File: src/rtl/uart_tx_ctrl.sv
// Frame-level UART transmit sequencer: START, DATA (LSB first), optional PARITY, STOP, one bit per br_eq tick.
// Define UART_TX_PARITY_EN to insert a parity bit after the data bits (sense set by PARITY_ODD).
module uart_tx_ctrl #(
  parameter int DATA_BITS  = 8,
  parameter int STOP_BITS  = 1,
  parameter int PARITY_ODD = 0
) (
  input  logic                 clk,
  input  logic                 reset,
  input  logic                 tx_valid,
  input  logic [DATA_BITS-1:0] tx_data,
  output logic                 tx_ready,
  input  logic                 br_eq,
  output logic                 tx_en,
  output logic                 br_en,
  output logic                 tx_out,
  output logic                 busy,
  output logic                 tx_done
);

  localparam int                CNT_W     = $clog2(DATA_BITS);
  localparam logic [CNT_W-1:0]  LAST_BIT  = CNT_W'(DATA_BITS - 1);
  localparam logic              LAST_STOP = (STOP_BITS == 2);

  if (DATA_BITS < 5 || DATA_BITS > 9 || !(STOP_BITS == 1 || STOP_BITS == 2) ||
      !(PARITY_ODD == 0 || PARITY_ODD == 1)) begin : g_bad_cfg
    $error("uart_tx_ctrl: unsupported parameter combination");
  end

  typedef enum logic [2:0] {
    IDLE   = 3'd0,
    START  = 3'd1,
    DATA   = 3'd2,
`ifdef UART_TX_PARITY_EN
    PARITY = 3'd3,
`endif
    STOP   = 3'd4
  } state_t;

  state_t               state;
  logic [DATA_BITS-1:0] shift_reg;
  logic [CNT_W-1:0]     bit_cnt;
  logic                 stop_cnt;
`ifdef UART_TX_PARITY_EN
  logic                 par_bit;
`endif

  assign tx_ready = (state == IDLE);
  assign br_en    = tx_en & br_eq;

  always_ff @(posedge clk or negedge reset) begin
    if (!reset) begin
      state     <= IDLE;
      shift_reg <= '0;
      bit_cnt   <= '0;
      stop_cnt  <= 1'b0;
      tx_out    <= 1'b1;
      tx_en     <= 1'b0;
      busy      <= 1'b0;
      tx_done   <= 1'b0;
`ifdef UART_TX_PARITY_EN
      par_bit   <= 1'b0;
`endif
    end else begin
      tx_done <= 1'b0;
      case (state)
        IDLE: begin
          if (tx_valid && tx_ready) begin
            shift_reg <= tx_data;
            bit_cnt   <= '0;
            stop_cnt  <= 1'b0;
            tx_out    <= 1'b0;
            tx_en     <= 1'b1;
            busy      <= 1'b1;
            state     <= START;
`ifdef UART_TX_PARITY_EN
            // Parity is taken from the byte as latched; the shift register is consumed by then.
            par_bit   <= (^tx_data) ^ 1'(PARITY_ODD);
`endif
          end
        end
        START: begin
          if (br_eq) begin
            tx_out <= shift_reg[0];
            state  <= DATA;
          end
        end
        DATA: begin
          if (br_eq) begin
            shift_reg <= shift_reg >> 1;
            // bit_cnt holds at the last index so it never wraps inside a frame.
            if (bit_cnt == LAST_BIT) begin
`ifdef UART_TX_PARITY_EN
              tx_out <= par_bit;
              state  <= PARITY;
`else
              tx_out <= 1'b1;
              state  <= STOP;
`endif
            end else begin
              bit_cnt <= bit_cnt + 1'b1;
              tx_out  <= shift_reg[1];
            end
          end
        end
`ifdef UART_TX_PARITY_EN
        PARITY: begin
          if (br_eq) begin
            tx_out <= 1'b1;
            state  <= STOP;
          end
        end
`endif
        STOP: begin
          if (br_eq) begin
            if (stop_cnt == LAST_STOP) begin
              tx_done <= 1'b1;
              tx_en   <= 1'b0;
              busy    <= 1'b0;
              state   <= IDLE;
            end else begin
              stop_cnt <= stop_cnt + 1'b1;
            end
          end
        end
        default: begin
          tx_out <= 1'b1;
          tx_en  <= 1'b0;
          busy   <= 1'b0;
          state  <= IDLE;
        end
      endcase
    end
  end

endmodule

File: config.mk
export PLATFORM = asap7
export DESIGN_NAME = uart_tx_ctrl
export DESIGN_NICKNAME = d
export VERILOG_FILES = /design/src/rtl/uart_tx_ctrl.sv
export SDC_FILE = /design/constraint.sdc
export NUM_CORES = 1
export LEC_CHECK = 0
export ABC_AREA = 0
export BUFFER_PORTS_ARGS = -buffer_cell BUFx4_ASAP7_75t_R
export CAP_MARGIN = 20
export CORE_ASPECT_RATIO = 1.1
export CORE_MARGIN = 1
export CORE_UTILIZATION = 55
export CORNER = TC
export CTS_CLUSTER_SIZE = 40
export DETAILED_ROUTE_END_ITERATION = 12
export GPL_ROUTABILITY_DRIVEN = 0
export PLACE_DENSITY = 0.76
export SYNTH_ARGS = -nofsm -noshare
export SYNTH_HDL_FRONTEND = slang
export SYNTH_SLANG_ARGS = --single-unit
File: constraint.sdc
# times in ps, capacitances in fF
create_clock -name clk -period 660 [get_ports clk]
set_input_delay 132 -clock clk [delete_from_list [all_inputs] [get_ports clk]]
set_output_delay 132 -clock clk [all_outputs]
set_load 10 [all_outputs]
; ---- After elaboration in Yosys (flattened, before gate mapping)
; Index checks and enable logic that the tools add are counted.
; W data, S select, Z words.
[word_totals]
reg_bits = 18
inputBits = 12
out_inout_bits = 6
elab_cells = 63
[classes]
add_sub_neg = 2
n_eq_ne = 11
mux = 29
n_bitwise = 3
reduce_logical = 11
[ops]
columns = op, count
row1 = $mux W3, 9
row2 = $mux W8, 2
row3 = $pmux W8 S2, 1
row4 = $mux W1, 12
row5 = $ne A2 B2 Y1 const B, 6
row6 = $pmux W3 S4, 1
row7 = $reduce_and A4 Y1, 3
row8 = $eq A3 B3 Y1 const B, 2
row9 = $pmux W3 S2, 1
row10 = $reduce_and A3 Y1, 2
row11 = $reduce_and A6 Y1, 1
row12 = $pmux W1 S4, 1
row13 = $reduce_bool A2 Y1, 2
row14 = $add A3 B1 Y3 const B, 1
row15 = $eq A3 B1 Y1 const B, 1
row16 = $eq A3 B2 Y1 const B, 1
row17 = $logic_not A3 Y1, 1
row18 = $pmux W1 S3, 1
row19 = $ne A2 B1 Y1 const B, 1
row20 = $not A1 Y1, 2
row21 = $pmux W1 S2, 1
row22 = $reduce_or A2 Y1, 1
row23 = $add A1 B1 Y1 const B, 1
row24 = $and A1 B1 Y1, 1
row25 = $logic_and A1 B1 Y1, 1

; ---- Logic depth before layout (Yosys ltp)
[logic_depth]
ltp_word = 4
ltp_mapped = 6
ltp_nobuf = 4

; ---- Worst setup path before layout
; OpenSTA, ideal clock, no wires.
[synth_timing]
kind = input -> output
start = input port br_eq
end = output port br_en
arrival_time_ps = 192.1
required_time_ps = 528.0
slack_ps = 335.9
path_stages = 2
path_buffers = 1
path_cell_list = BUFx4f AND2x2
[synth_via]
elab_chain_cells = 1
[synth_rtl]
columns = element, line_no
row1 = "start, declared", 13  ; input logic br_eq,
row2 = $and A1 B1 Y1, 49  ; assign br_en = tx_en & br_eq;
row3 = "end, declared", 15  ; output logic br_en,
; Every way passes these cells.

; ---- Worst setup path after layout
[layout_timing]
start = register state[2]
end = output port tx_ready
[layout_via]
elab_chain_cells = 1
[layout_rtl]
columns = element, line_no
row1 = "start, declared", 40  ; state_t state;
row2 = "start signal, assigned", 53  ; state <= IDLE;
row3 = "start signal, assigned", 75  ; state <= START;
row4 = "start signal, assigned", 85  ; state <= DATA;
row5 = $logic_not A3 Y1, 48  ; assign tx_ready = (state == IDLE);
row6 = "end, declared", 12  ; output logic tx_ready,
; Every way passes these cells.

==> run metrics <==
Layout area overhead 20.8%; Max-Slew Margin vs Limit 57.9%; Die H 7.52 microns; Final Util 68.5%; r2r setup slk 362 ps; list of most frequent post-synthesis cells INVx1, DFFASRHQNx1, OA21x2; DPL Wire Length 203 microns; sequential share of the synthesized area 42.3%; start point of the critical path state[2]; CP cell instances AND3x1 > BUFx4; Synth Instances 115; WP data arrival 240 ps; count of final max-slew check failures 0; pwr dens 10100 nW/um^2; antenna-violating nets left 0; setup TNS 0 ps; CP Capture Type output pin; Tmin final 372 ps; Worst-path clk slew 32 ps; via density per instance 6.16; largest net degree at the start of global routing 21; FF+latch count, synth 17; via count 1128; drt drc 0; worst-margin pin slew 135 ps; Die ar. 52.7 sq um; WS Path Type flip-flop to output pin; ys async rst share 100%; FF-to-FF Start state[1]; Num CTS Buffers 3; Top Ports 18; Core ar. 26.8 sq um; syn avg cell area 0.132 sq um; GRT Total Usage 6.49%; CP max FO 18; first-pass GRT wire length 451 microns; total of warnings raised by yosys 1; Yosys top cell by area DFFASRHQNx1; max incr delay on CP 115 ps; P_leak 0.0124 uW; worst path required time 528 ps; layout cell share with drive strength beyond 1 30.1%; most common cell in the netlist INVx1; period utilization 56.4%; Hold Path Class flip-flop to flip-flop; hold buffers post-CTS 0; initial core utilization 56.7%; cell family with most CP delay flip-flops; Post-Route WL 268 microns; RSZ-0062 raised after global routing no; Post-Synthesis Cell Area 15.2 sq um; CTS tree built; # port buffers 17; worst hold margin 56.2 ps; H-tree depth 1; ys flop type DFFASRHQNx1; reg2reg end bit_cnt[1]; DIE WIDTH 7.02 microns; status finished clean; Worst setup SP type flip-flop; wire per inst 1.46 microns; Max Clock Skew 4.42 ps; diode count 0; top cells by area, synth DFFASRHQNx1, OA21x2, AND4x1; final setup fails 0; Setup Fix Bufs, Post-CTS 0; Site Rows 20; vias in the first global route 1084; global route overflow 0; CTS Buffer Depth 2; Critical path buffers and inverters 1; CTS Root Cell BUFx2; Max VDD drop 3.91 mV; final hold violation count 0; DRT Pass-1 Iters 2; Synth cell types 26; max frequency 2690 MHz; Critical Path End tx_ready; Layout Nets 156; max_cap viols 0; max FFs per register 8; slowest CP cell DFFASRHQNx1; top cell type's share of synthesized area 42.3%; worst skew pair latency 46 ps; PostCTS Resize Cnt 0; Reg2Reg Depth 4; clk sink count 17; DRT iter0 DRCs 25; stages on the worst setup path 2
## worst reg2reg max path: cells and delay by family, from the launching register on
kind,cells,stage delay [ps]
flops,1,98
compound gates,2,54
simple gates,1,67
buf+inv,1,65
## worst min path at each step
stage                        end         start  slack, ps  cells past startpoint
CTS                 shift_reg[6]  shift_reg[6]         56                      1
floorplan                 tx_out        tx_out         55                      1
global placement          tx_out        tx_out         57                      1
global route        shift_reg[6]  shift_reg[6]         57                      1
detailed placement        tx_out        tx_out         57                      1
finish              shift_reg[6]  shift_reg[6]         56                      1
## cell type report
cell class	count	area, sq um
clock buffer	4	0.423
fill	149	8.44
inverter	19	0.875
multi-input combinational	69	7.00
sequential	17	6.44
tap	40	1.17
tie	17	0.744
timing repair buffer	17	1.74
## logic make-up after synthesis
group / synth area share, %
DFF: 42.3
and+or+nand+nor: 22.9
other: 0.287
xor gates and xnor gates: 1.05
buffers and inverters: 11.4
AOI/OAI and AO/OA: 22.0
## per-stage QoR
stage          area [sq um]  total power, uW  worst slack [ps]  instances
2_1_floorplan          15.9              155               336        131
3_3_place_gp           18.0              165               308        179
3_5_place_dp           18.0              166               308        179
4_1_cts                18.4              187               289        183
5_1_grt                18.4              193               281        183
6_report               18.4              186               288        183
## routing by layer
layer,track usage (%),wire length [microns],vias up
M6,0,0,0
M5,2.84,15,0
M7,0,0,-
M3,13.7,143,74
M4,1.57,20,21
M1,-,-,434
M2,13.6,89,599
## layout by cell type, fill, tap and decap left out, types with 2 or more instances in the layout
| cell | instances |
|---|---|
| AND3x1 | 7 |
| AND4x1 | 8 |
| TIEHIx1 | 17 |
| OR3x1 | 9 |
| AND2x2 | 4 |
| AO32x1 | 2 |
| OR4x1 | 3 |
| NAND2x1 | 2 |
| BUFx2 | 3 |
| DFFASRHQNx1 | 17 |
| OA21x2 | 12 |
| BUFx4 | 17 |
| INVx1 | 18 |
| AOI21x1 | 4 |
| NOR2x1 | 2 |
| AO21x1 | 9 |
## report_power, final
group	internal, uW	switching (uW)	leakage [uW]
clock network	11.0	9.89	0.000512
registers	46.8	14.0	0.00292
logic	50.5	54.1	0.00892
(Power assumes the default switching activity.)
